[config.mk]
export PLATFORM = asap7
export DESIGN_NAME = ftdi_tx_scheduler
export DESIGN_NICKNAME = d
export VERILOG_FILES = /design/src/rtl/ftdi_tx_scheduler.sv
export SDC_FILE = /design/constraint.sdc
export NUM_CORES = 1
export LEC_CHECK = 0
export BUFFER_PORTS_ARGS = -buffer_cell BUFx2_ASAP7_75t_R
export CORE_UTILIZATION = 35
export CORNER = BC
export DETAILED_ROUTE_END_ITERATION = 8
export PLACE_DENSITY = 0.66
export SLEW_MARGIN = 20
export SYNTH_ARGS = -nofsm -noshare
export SYNTH_HDL_FRONTEND = slang
export SYNTH_SLANG_ARGS = --single-unit
[constraint.sdc]
# times in ps, capacitances in fF
create_clock -name clk -period 153 [get_ports clk]
set_clock_uncertainty 5 [all_clocks]
set_input_delay 15.3 -clock clk [delete_from_list [all_inputs] [get_ports clk]]
set_output_delay 15.3 -clock clk [all_outputs]
set_load 3 [all_outputs]
[src/rtl/ftdi_tx_scheduler.sv]
// ftdi_tx_scheduler: round-robin packet scheduler feeding one FTDI fast-serial byte transmitter
// Each granted packet is sent as a header byte 8'hA0|id followed by the requester's payload.
// Ports:
//   clk, reset       clock, asynchronous active-low reset
//   req_valid/last   per-requester byte valid and end-of-packet marker
//   req_data         per-requester byte, requester i on bits [8i+7:8i]
//   req_ready        combinational per-requester byte accept
//   tx_ready         serializer can take a byte
//   tx_data/strobe   registered byte and one-cycle read strobe to the serializer
//   grant            one-hot current owner, zero when idle
//   pkt_done         pulse when a packet ends on its last byte
//   err_trunc        pulse when a packet is cut off (length limit or stall watchdog)
// Optional: define FTDI_SCHED_WATCHDOG_EN to abort packets stalled for TIMEOUT cycles.
module ftdi_tx_scheduler #(
   parameter int NUM_REQ = 2,
   parameter int MAX_LEN = 16,
   parameter int TIMEOUT = 1023
) (
   input  logic                 clk,
   input  logic                 reset,
   input  logic [NUM_REQ-1:0]   req_valid,
   input  logic [8*NUM_REQ-1:0] req_data,
   input  logic [NUM_REQ-1:0]   req_last,
   output logic [NUM_REQ-1:0]   req_ready,
   input  logic                 tx_ready,
   output logic [7:0]           tx_data,
   output logic                 tx_strobe,
   output logic [NUM_REQ-1:0]   grant,
   output logic                 pkt_done,
   output logic                 err_trunc
);
   localparam int CW = $clog2(MAX_LEN + 1);
   localparam logic [CW-1:0] MAXC = CW'(MAX_LEN);
   if (NUM_REQ < 1 || NUM_REQ > 4 || MAX_LEN < 1 || TIMEOUT < 1) begin : g_param_check
      $error("ftdi_tx_scheduler: parameter out of range");
   end
   typedef enum logic [1:0] {IDLE, HEADER, PAYLOAD} state_t;
   state_t state, state_n;
   logic [NUM_REQ-1:0]   grant_n, rot;
   logic [2*NUM_REQ-1:0] dbl;
   logic [1:0]           ptr, ptr_n, nxt, sel;
   logic [CW-1:0]        cnt, cnt_n, cnt_inc;
   logic [7:0]           data_n, cur_data;
   logic                 strobe_n, done_n, trunc_n, issue_ok, cur_valid, cur_last, found;
`ifdef FTDI_SCHED_WATCHDOG_EN
   localparam int SW = $clog2(TIMEOUT + 1);
   logic [SW-1:0] stall, stall_n;
`endif
   // A strobe cycle always blocks issue, so strobes can never be back to back.
   assign issue_ok  = tx_ready & ~tx_strobe;
   assign req_ready = (state == PAYLOAD && issue_ok) ? grant : '0;
   assign cur_valid = |(req_valid & grant);
   assign cur_last  = |(req_last & grant);
   // Rotate requests so bit 0 is the requester just after the last owner.
   assign nxt = (int'(ptr) == NUM_REQ - 1) ? 2'd0 : ptr + 2'd1;
   assign dbl = {req_valid, req_valid} >> nxt;
   assign rot = dbl[NUM_REQ-1:0];
   always_comb begin
      found = 1'b0;
      sel   = ptr;
      for (int k = 0; k < NUM_REQ; k++)
         if (!found && rot[k]) begin
            found = 1'b1;
            sel   = 2'((int'(nxt) + k) % NUM_REQ);
         end
   end
   always_comb begin
      cur_data = '0;
      for (int i = 0; i < NUM_REQ; i++)
         cur_data = cur_data | (grant[i] ? req_data[8*i +: 8] : 8'd0);
   end
   always_comb begin
      state_n  = state;
      grant_n  = grant;
      ptr_n    = ptr;
      cnt_n    = cnt;
      data_n   = tx_data;
      strobe_n = 1'b0;
      done_n   = 1'b0;
      trunc_n  = 1'b0;
      cnt_inc  = (cnt == MAXC) ? cnt : cnt + 1'b1;
      if (state == IDLE) begin
         if (found) begin
            grant_n = NUM_REQ'(1) << sel;
            ptr_n   = sel;
            state_n = HEADER;
         end
      end else if (state == HEADER) begin
         if (issue_ok) begin
            data_n   = 8'hA0 | {6'd0, ptr};
            strobe_n = 1'b1;
            cnt_n    = '0;
            state_n  = PAYLOAD;
         end
      end else if (state == PAYLOAD) begin
         if (issue_ok && cur_valid) begin
            data_n   = cur_data;
            strobe_n = 1'b1;
            cnt_n    = cnt_inc;
            if (cur_last) begin
               done_n  = 1'b1;
               grant_n = '0;
               state_n = IDLE;
            end else if (cnt_inc == MAXC) begin
               trunc_n = 1'b1;
               grant_n = '0;
               state_n = IDLE;
            end
         end
      end else begin
         grant_n = '0;
         state_n = IDLE;
      end
`ifdef FTDI_SCHED_WATCHDOG_EN
      stall_n = (state == IDLE || strobe_n) ? '0 : stall + 1'b1;
      if (state != IDLE && !strobe_n && stall_n == SW'(TIMEOUT)) begin
         trunc_n = 1'b1;
         grant_n = '0;
         state_n = IDLE;
      end
`endif
   end
   always_ff @(posedge clk or negedge reset)
      if (!reset) begin
         state     <= IDLE;
         grant     <= '0;
         ptr       <= 2'(NUM_REQ - 1);
         cnt       <= '0;
         tx_data   <= '0;
         tx_strobe <= 1'b0;
         pkt_done  <= 1'b0;
         err_trunc <= 1'b0;
      end else begin
         state     <= state_n;
         grant     <= grant_n;
         ptr       <= ptr_n;
         cnt       <= cnt_n;
         tx_data   <= data_n;
         tx_strobe <= strobe_n;
         pkt_done  <= done_n;
         err_trunc <= trunc_n;
      end
`ifdef FTDI_SCHED_WATCHDOG_EN
   always_ff @(posedge clk or negedge reset)
      if (!reset) stall <= '0;
      else stall <= stall_n;
`endif
endmodule
[Word-level counts from Yosys, hierarchy flattened]
Cells that the tools add are included.
Word-level totals
  register bits after elaboration: 22
Operators by class
  $add $sub $neg: 3
  shift-type cells: 2
  mux-type cells: 44
  reduce and logical (&&, ||, !) cells: 13
  bitwise operators: 7
  equality and inequality tests: 13
Operators by type and width (count)
  8-bit 2-to-1 mux: 6
  2-bit 2-to-1 mux: 15
  5-bit 2-to-1 mux: 5
  1-bit 2-to-1 mux: 18
  4-bit AND reduction: 3
  5-bit == test (second input constant): 2
  8-bit bitwise OR: 1
  2-bit inequality test (second input constant): 3
  5-bit by 1-bit adder with 5-bit output (second input constant): 1
  5-bit by 2-bit inequality test with 1-bit output (second input constant): 1
  2-bit bitwise AND: 2
  2-bit == test (second input constant): 2
  4-bit by 1-bit inequality test with 1-bit output (second input constant): 1
  4-bit by 2-bit inequality test with 1-bit output (second input constant): 1
  2-bit nonzero test: 2
  2-bit OR reduction: 2
  4-bit by 2-bit right shift with 2-bit output: 1
  1-bit logical AND: 3
  3-bit by 1-bit inequality test with 1-bit output (second input constant): 1
  3-bit inequality test (second input constant): 1
  2-bit by 1-bit adder with 2-bit output (second input constant): 1
  2-bit by 1-bit == test with 1-bit output (second input constant): 1
  2-bit zero test: 1
  1-bit inverter: 2
  other kinds (6): 6

[Longest topological paths before layout]
Gate-level depths: netlist of the first run.
  depth after elaboration: 10
  depth in mapped cells: 6

[Worst setup path before layout of the first run]
No wires, ideal clock.
  path kind: reg-to-reg
  from: reg tx_strobe
  to: reg cnt[0]
  setup slack: -18.6 ps
  period minus slack after synthesis: 171.6 ps
  stages on the path, launching flop included: 7
  data arrival time: 152.0 ps
  path buffers: 1
  path through: DFFASRHQNx1 > NAND2x2 > OR3x1 > OA31x2 > BUFx6f > AO21x1 > OA21x2
On the way
  word-level cells in the longest chain between the ends: 5
  elaborated cells on any way between the ends: 6
Ends and longest elaborated chain
  start, declared: line 27  | output logic tx_strobe,
  start signal, assigned: line 139  | tx_strobe <= strobe_n;
  1-bit inverter *: line 50  | assign issue_ok = tx_ready & ~tx_strobe;
  1-bit bitwise AND *: line 50
  1-bit logical AND: line 96  | if (issue_ok && cur_valid) begin
  2-bit nonzero test (no source line)
  4-bit AND reduction (no source line) *
  end signal, assigned: line 137  | cnt <= cnt_n;
  end, declared: line 42  | logic [CW-1:0] cnt, cnt_n, cnt_inc;
Every way passes the cells marked *; elsewhere a longest branch is shown, timed or not.
A chain may end at the register's enable or synchronous reset.

[Final worst setup path of the first run]
  from: reg tx_strobe
  to: out req_ready[1]
On the way
  word-level cells in the longest chain between the ends: 4
Ends and longest elaborated chain
  1-bit inverter: line 50
  1-bit bitwise AND: line 50
  1-bit logical AND: line 51  | assign req_ready = (state == PAYLOAD && issue_ok) ? grant : '0;
  2-bit 2-to-1 mux: line 51
  end, declared: line 24  | output logic [NUM_REQ-1:0] req_ready,
No other way between the ends.

==> metrics, run 1 <==
outcome=finished with violations; failing checks=setup timing; RD Place Congestion=0.517; depth of the CTS H-tree=1; crit path max fanout=2; fin crit share=119%; Worst EP arrival=162 ps; Rows=26; placed cell areas=25.3 um2; unrepaired setup endpoints after global routing=yes; Clk pwr share=9.2%; Pwr Total=1.33 mW; number of synthesized register bits=22; post-route ant nets=0; Clock Tree Buf Depth=2; n_diodes=0; Lkg Pwr=15.4 nW; # setup viols final=25; via count=1664; Layout Cells excl Fill=288; worst-path cell chain=NAND2x2 -> BUFx3 -> OR3x1 -> NOR2x1 -> BUFx3; number of global-route vias before repair=1614; Die H=9.25 um; placed cell count=255; Post-synth ARST share=100%; Die Width=9.25 um; NetSw=510 uW; Worst path depth=5; Via density=5.78; Worst R2R Path Depth=6; Hold Vio Cnt, Final=0; synthesized cell area=18.4 um2; I/O Pins=38; Synth Flop Type=DFFASRHQNx1; Avg Cell Area, Syn=0.147 um2; DR pass1 iterations=3; largest area contributor in the netlist=DFFASRHQNx1; Routed WL=465 um; crit path capture type=output port; f_max=5480 MHz; Distinct cells, synth=32; most frequent CP cell=BUFx3; DPL Wire Length=338 um; Slew headroom=84.6%; Area contributors post-synth=DFFASRHQNx1, AO22x1, INVx1; CTS tree=built; pin slew with the least headroom to its limit=49.4 ps; Avg WL per Cell=1.61 um; Die Area=85.5 um2; HP Class=primary input to register; Ys Warns=1; drc violations=0; cell at the slowest stage of the critical path=DFFASRHQNx1; final design utilization=57.9%; post-synthesis sequential area ratio=45.4%; initial drt markers=45; Layout area overhead=58.7%; GRT Overall Usage=6.93%; initial cell density of the core=36.5%; first-pass GRT wire length=750 um; VDD IR max=9.26 mV; number of port buffers=37; post-route setup slack=-29.5 ps; Worst path max stage delay=53 ps; area share of the largest cell type after synthesis=45.4%; largest net degree at the start of global routing=15; critical path type=register to output port; Critical Path Start Type=register; Syn Inst Count=125; Slew Limit Fails=0; WHS=1.95 ps; total gr overflow=0; CTS sink count=22; sequential power share=24.4%; TritonCTS buffer count=3; PD cells=45600 nW/um2; delay-heaviest family, CP=flip-flops; core box area=50.4 um2; Bufs and invs on worst path=2; Critical Path RT=133 ps; ratio of cells with drive above 1 in the final layout=55.1%; final instance area=29.2 um2; P_int=821 uW; clock latency at the later pin of the worst-skew pair=35 ps; switch share=38.3%; Comb pwr share=66.5%; clock-pin slew on the worst setup and hold paths=27 ps; WHS Path Cells=4; Final #Nets=260; Max-cap violations=0; root buffer cell=BUFx2; post-layout minimum cycle time=182 ps
[through the flow]
step           TNS (ps)  worst slack [ps]
3_5_place_dp       -237             -18.5
3_3_place_gp       -172             -14.5
5_1_grt            -458             -35.3
6_report           -391             -29.5
2_1_floorplan      -130             -15.6
4_1_cts            -338             -28.7
[Yosys cell counts (2+ instances only)]
| cell | n |
|---|---|
| NOR2x1 | 8 |
| AO22x1 | 10 |
| AO21x1 | 7 |
| INVx1 | 19 |
| AOI22x1 | 2 |
| AND4x1 | 2 |
| AO221x1 | 3 |
| NAND2x1 | 3 |
| OA21x2 | 6 |
| BUFx4f | 2 |
| BUFx6f | 2 |
| BUFx3 | 2 |
| AOI221x1 | 2 |
| AND2x2 | 4 |
| DFFASRHQNx1 | 22 |
| INVx2 | 4 |
| AO21x2 | 4 |
| AOI211x1 | 3 |
| AND3x1 | 2 |
| OAI21x1 | 3 |
| OR3x1 | 4 |
[sequential cells by signal (all words and copies together) (netlist names)]
name	count
ptr	2
tx_strobe	1
cnt	5
tx_data	8
state	2
grant	2
err_trunc	1
pkt_done	1
[layout by cell type (no fill, tap or decap), types with 2 or more instances in the layout]
cell / instances
INVx1: 18
INVx2: 4
AOI221x1: 2
OA21x2: 6
AND2x2: 3
AOI211x1: 3
OAI21x1: 3
DFFASRHQNx1: 22
AND4x1: 2
BUFx6f: 13
AOI22x1: 2
AO221x1: 3
NAND2x1: 2
NAND2x2: 2
BUFx3: 32
TIEHIx1: 22
AO22x1: 6
OR3x1: 3
NOR2x1: 7
AO21x1: 7
AO21x2: 4
AO22x2: 4
OA31x2: 2
BUFx2: 50
[metal layers]
metal	wire, um	GRT usage [%]	up-vias
M1	-	-	635
M2	161	14.5	894
M3	242	14.9	109
M4	41	1.94	26
M5	19	2.22	0
M6	0	0	0
M7	0	0	-
[power by group through the flow]
stage                     sequential [mW]  combinational, mW  clock [mW]
after global routing                0.329              0.918       0.129
after detailed placement            0.338              0.689           0
after CTS                           0.325              0.828       0.124
after global placement              0.337              0.676           0
after floorplan                     0.350              0.464           0
final                               0.325              0.885       0.122
[final timing paths]
check                                  from  slack, ps            to
max in group asynchronous             reset         99        ptr[0]
min in group asynchronous             reset          2      state[0]
worst max-delay path              tx_strobe        -29  req_ready[1]
worst max register to register    tx_strobe        -25        cnt[0]
worst min register to register   tx_data[3]         44    tx_data[3]
worst min-delay path            req_data[8]          2    tx_data[0]
[cell families after synthesis]
logic type,Yosys count,synth area share [%]
compound gates,45,30.8
buf+inv,30,9.99
simple gates,27,13.6
flops,22,45.4
other cells,1,0.238
[layout make-up]
class | count | area [um2]
timing repair buffer | 92 | 8.12
clock buffer | 4 | 0.394
tap | 52 | 1.52
multi-input combinational | 73 | 8.75
inverter | 23 | 1.09
fill | 260 | 21.2
tie | 22 | 0.962
sequential | 22 | 8.34
[worst reg2reg max path: stages, from the launching register on]
cell and delay (ps):
DFFASRHQNx1 53, NAND2x2 16, BUFx6f 14, OR3x1 13
OA31x2 32, AO21x1 16, OA21x2 16
[what timing repair did]
item                                    CTS  global route
hold endpoints to repair                 20             1
setup buffers                            10             3
pin swaps                                13             9
endpoints found under the setup margin   24            26
cloned                                    1             1
hold buffers                             13             1
gates resized for setup                  15            15
Note: power is estimated with default switching activity, not from simulation.
==> run 2, diff against run 1 <==
Settings changed: CELL_PAD_IN_SITES_DETAIL_PLACEMENT set to 1, CELL_PAD_IN_SITES_GLOBAL_PLACEMENT set to 2, CORE_UTILIZATION 35 to 31, PLACE_DENSITY 0.66 to 0.83.
==> run 2 against run 1 <==
Net effect: the run still ends with setup timing unresolved; die area is 10% higher; register-to-register slack improved by 4 ps; non-clock buffer count is 1 higher; sequential power hardly changed; sequential cell count stayed put; sequential share of layout area fell by 0.35 points; first-iteration DRC count shrank 51%; combinational power is 1% higher; critical endpoint unchanged; largest cell class unchanged; largest power group unchanged.
==> metrics, run 2 (same netlist as run 1, synthesis figures left out) <==
critical path type=register to output port; pin slew with the least headroom to its limit=70.7 ps (+21.4 ps); # setup viols final=24 (-4.0%); Largest register FFs=8 (unchanged); pre-CTS setup slack=-16.6 ps (+1.85 ps); WHS=0.289 ps (-1.66 ps); min-delay src=req_data[0]; cell at the slowest stage of the critical path=DFFASRHQNx1; placed cell count=255 (unchanged); initial drt markers=22 (-51%); Worst R2R Path Depth=6 (unchanged); RD Place Congestion=0.552 (+6.8%); area of the multi-input gates=8.82 um2 (+0.83%); Worst path max stage delay=52 ps (about the same); n_diodes=0 (unchanged); most frequent CP cell=BUFx3; failing checks=setup timing; Max-cap violations=0 (unchanged); VDD IR max=7.76 mV (-16%); initial cell density of the core=31.7% (-4.8 points); HP Class=primary input to register; PD cells=45600 nW/um2 (-0.18%); I/O Pins=38 (unchanged); Layout area overhead=60.7%; number of global-route vias before repair=1694 (+5.0%); post-route setup slack=-28.8 ps (+0.631 ps); Slew Limit Fails=0 (unchanged); drc violations=0 (unchanged); Layout Cells excl Fill=293 (+1.7%); post-layout minimum cycle time=182 ps (-0.631 ps); r2r setup slk=-21 ps (+4 ps); GRT Overall Usage=6.98% (+0.050 points); Routed WL=527 um (+13%); number of fill cells in the layout=415 (+60%); Die Area=94.1 um2 (+10%); WHS Path Cells=4 (unchanged); DR pass1 iterations=2 (-1); outcome=finished with violations; f_max=5500 MHz (+0.35%); Hold Vio Cnt, Final=0 (unchanged); most frequent cells in the layout=BUFx2, BUFx3, DFFASRHQNx1, TIEHIx1, INVx1; Rows=28 (+7.7%); CTS sink count=22 (unchanged); Via density=5.66 (-2.1%); Critical R2R Capture=cnt[1]; Reg area=8.34 um2 (unchanged); root buffer cell=BUFx2; Final #Nets=261 (+0.38%); Die H=9.70 um (+4.9%); unrepaired setup endpoints after global routing=yes; Reg-to-Reg Start=tx_strobe; fin crit share=119% (-0.41 points); via count=1657 (-0.42%); number of port buffers=37 (unchanged); Slew headroom=77.9% (-6.7 points); Critical Path RT=133 ps (about the same); clock latency at the later pin of the worst-skew pair=36 ps (about the same); worst-path cell chain=NAND2x2 -> BUFx3 -> OR3x1 -> NOR2x1 -> BUFx3; largest net degree at the start of global routing=22 (+7); Biggest register=tx_data; TritonCTS buffer count=3 (unchanged); Clock Tree Buf Depth=2 (unchanged); Avg WL per Cell=1.80 um (+11%); clock-pin slew on the worst setup and hold paths=29 ps (+2 ps); Die Width=9.70 um (+4.9%); depth of the CTS H-tree=1 (unchanged); post-route ant nets=0 (unchanged); CP Launch Point=tx_strobe; most common cell after layout, fill and taps aside=BUFx2; Hold EP=tx_data[0]; Setup TNS Final=-309 ps (+82.7 ps); DPL Wire Length=363 um (+7.4%); Largest regs=tx_data x8, cnt x5; crit path max fanout=3 (+1); total gr overflow=0 (unchanged); Pwr Total=1.35 mW (+1.1%); Critical Path Start Type=register; CTS tree=built; first-pass GRT wire length=848 um (+13%); Lkg Pwr=15.8 nW (+2.9%); core box area=58.0 um2 (+15%); ratio of cells with drive above 1 in the final layout=55.7% (+0.61 points); crit path capture type=output port; Worst EP arrival=162 ps (about the same)
## run 2: cell types whose count changed in the layout (fill, tap and decap cells not counted), sizes merged
cell	previous run	this run
BUF	96	97
## run 2: where the power goes
group | total [mW] | internal [mW] | switching [mW]
Clock | 0.126 | 0.0562 | 0.0695
Combinational | 0.896 | 0.483 | 0.414
Sequential | 0.323 | 0.285 | 0.0384
## run 2: worst max path at each step
| stage | slack [ps] | end |
|---|---|---|
| finish | -29 | req_ready[1] |
| global route | -36 | req_ready[0] |
| CTS | -30 | req_ready[1] |
| detailed placement | -17 | cnt[3] |
| global placement | -12 | tx_data[5] |
| floorplan | -16 | cnt[0] |
## run 2: worst max-delay path, delay by kind of cell (launching register included)
family,cells,cell delay (ps)
flops,1,52
simple gates,3,43
buf+inv,2,30
## run 2: repair_timing
item	CTS	global route
pin swaps	16	8
endpoints found under the hold margin	29	0
setup buffers	11	4
hold buffers	17	0
cloned	2	0
endpoints found under the setup margin	24	26
resized for setup	22	10
## run 2: per-stage QoR
stage | util [%] | instance area (um2)
3_5_place_dp | 43.2 | 25.0
2_1_floorplan | - | 19.4
5_1_grt | 51.0 | 29.5
3_3_place_gp | 43.2 | 25.0
6_report | 51.0 | 29.5
4_1_cts | 49.7 | 28.8
## run 2: area by class of cell
class	instances	area share (%)
multi-input combinational	73	29.9
sequential	22	28.2
timing repair buffer	93	28.1
tie	22	3.26
inverter	23	3.70
clock buffer	4	1.33
tap	56	5.53
## run 2: layer usage
layer	wire length (um)	vias to the layer above	GRT usage, %
M1	-	637	-
M2	210	930	15.1
M3	270	76	15.0
M4	34	14	1.98
M5	12	0	1.54
M6	0	0	0
M7	0	-	0
==> run 3, diff against run 2 <==
Settings changed: PLACE_DENSITY 0.83 to 0.87.
==> run 3 against run 2 <==
Net effect: the flow still finishes with violations (setup timing); largest power group unchanged; global-route usage decreased by 0.19 points; sequential cell count unchanged; count of clock-buffer cells in the layout decreased by 1; combinational power decreased by 4.4%; total power decreased by 4.1%.
==> metrics, run 3 (same netlist as run 1, synthesis figures left out) <==
Lkg Pwr=15.0 nW (-4.9%); DPL Wire Length=351 um (-3.3%); core box area=58.0 um2 (unchanged); Biggest register=tx_data; crit path capture type=output port; pre-CTS setup slack=-16.6 ps (+0.0728 ps); root buffer cell=BUFx2; NetSw=516 uW (-1.0%); most frequent CP cell=BUFx3; Final #Nets=265 (+1.5%); failing checks=setup timing; crit path max fanout=4 (+1); total gr overflow=0 (unchanged); # setup viols final=24 (unchanged); pin slew with the least headroom to its limit=70.8 ps (+0.0583 ps); Clock Tree Buf Depth=2 (unchanged); Critical Path Start Type=register; switch share=40.0% (+1.2 points); Comb pwr share=66.4% (-0.2 points); depth of the CTS H-tree=1 (unchanged); number of fill cells in the layout=431 (+3.9%); ratio of cells with drive above 1 in the final layout=56.0% (+0.32 points); Layout area overhead=58.6%; P_int=774 uW (-6.0%); placed cell count=257 (+0.78%); RD Place Congestion=0.520 (-5.9%); initial cell density of the core=31.7% (unchanged); Rows=28 (unchanged); number of global-route vias before repair=1665 (-1.7%); drc violations=0 (unchanged); outcome=finished with violations; worst-path cell chain=BUFx3 -> INVx2 -> OR3x1 -> NOR2x1 -> BUFx3; Worst EP arrival=165 ps (+4 ps); n_diodes=0 (unchanged); initial drt markers=21 (-4.5%); Clk pwr share=8.0% (-1.3 points); most common cell after layout, fill and taps aside=BUFx2; fin crit share=121% (+2.5 points); Bufs and invs on worst path=3 (+1); critical path type=register to output port; Die H=9.70 um (unchanged); Worst path max stage delay=55 ps (+3 ps); VDD IR max=6.68 mV (-14%); PD cells=44300 nW/um2 (-2.8%); cell at the slowest stage of the critical path=DFFASRHQNx1; clock-pin slew on the worst setup and hold paths=31 ps (+2 ps); via count=1661 (+0.24%); number of port buffers=37 (unchanged); post-layout minimum cycle time=186 ps (+3.75 ps); most frequent cells in the layout=BUFx2, BUFx3, DFFASRHQNx1, TIEHIx1, INVx1; CTS sink count=22 (unchanged); CTS tree=built; Max-cap violations=0 (unchanged); HP Class=primary input to register; Critical Path RT=133 ps (about the same); delay-heaviest family, CP=flip-flops; sequential power share=25.6% (+1.6 points); Largest register FFs=8 (unchanged); Via density=5.59 (-1.1%); Largest regs=tx_data x8, cnt x5; Die Area=94.1 um2 (unchanged); clock latency at the later pin of the worst-skew pair=38 ps (+2 ps); Setup TNS Final=-377 ps (-68.0 ps); Routed WL=517 um (-1.9%); Layout Cells excl Fill=297 (+1.4%); I/O Pins=38 (unchanged); post-route setup slack=-32.6 ps (-3.75 ps); Slew headroom=77.9% (about the same); TritonCTS buffer count=3 (unchanged); first-pass GRT wire length=817 um (-3.7%); Die Width=9.70 um (unchanged); DR pass1 iterations=2 (unchanged); Slew Limit Fails=0 (unchanged); final design utilization=50.3% (-0.65 points); largest net degree at the start of global routing=22 (unchanged); GRT Overall Usage=6.79% (-0.19 points); unrepaired setup endpoints after global routing=yes; Hold Vio Cnt, Final=0 (unchanged); f_max=5390 MHz (-2.0%); Avg WL per Cell=1.74 um (-3.2%); post-route ant nets=0 (unchanged)
[run 3: cell count changes in the layout (fill, tap and decap cells not counted)]
cell	change
BUFx6f	-8
INVx1	-1
INVx3	+1
NAND2x2	-2
INVx2	+1
BUFx2	+4
NAND2x1	+2
BUFx8	-1
BUFx3	+8
[run 3: stage by stage]
| step | hold WS (ps) | power (mW) | cell area (um2) |
|---|---|---|---|
| after global routing | 0.953 | 1.33 | 29.2 |
| after floorplan | -15.5 | 0.813 | 19.4 |
| after global placement | 22.7 | 1.01 | 25.1 |
| after CTS | 0.526 | 1.24 | 28.4 |
| after detailed placement | 22.3 | 1.02 | 25.1 |
| final | 2.11 | 1.29 | 29.2 |
[run 3: cell type report]
cell class	instances	area (um2)	area share [%]
Inverter	23	1.11	3.80
Tie cell	22	0.962	3.30
Multi-Input combinational cell	73	8.70	29.8
Sequential cell	22	8.34	28.6
Timing Repair Buffer	97	8.12	27.8
Clock inverter	1	0.0729	0.250
Clock buffer	3	0.219	0.750
Tap cell	56	1.63	5.60
[run 3: worst paths after layout]
path	from	end	slack, ps	depth (start not counted)
setup / recovery	state[0]	req_ready[1]	-33	5
hold / removal	req_valid[1]	ptr[0]	2	4
setup reg to reg	state[0]	tx_data[5]	-25	5
hold reg to reg	tx_data[6]	tx_data[6]	44	2
max in group asynchronous	reset	tx_data[2]	100	5
min in group asynchronous	reset	ptr[0]	8	5
[run 3: metal layers]
layer	wire (um)	track usage, %	vias up
M1	-	-	645
M2	190	13.7	925
M3	275	15.0	72
M4	34	2.11	19
M5	16	1.98	0
M6	0	0	0
M7	0	0	-
[run 3: power groups by stage]
stage | registers (mW) | logic, mW | clock network [mW]
after floorplan | 0.350 | 0.464 | 0
after global routing | 0.334 | 0.890 | 0.110
after global placement | 0.337 | 0.675 | 0
after detailed placement | 0.339 | 0.681 | 0
after CTS | 0.332 | 0.808 | 0.105
final | 0.330 | 0.857 | 0.104
[run 3: worst min-delay path, delay by kind of cell]
kind,cells,cell delay (ps)
AOI/OAI and AO/OA,1,6
buffers and inverters,2,22
and+or+nand+nor,1,16
[run 3: what timing repair did]
action	CTS	global route
cloned	1	0
hold endpoints to repair	30	2
hold buffers	19	2
pin swaps	17	8
setup buffers	9	5
resized for setup	21	5
endpoints found under the setup margin	25	25
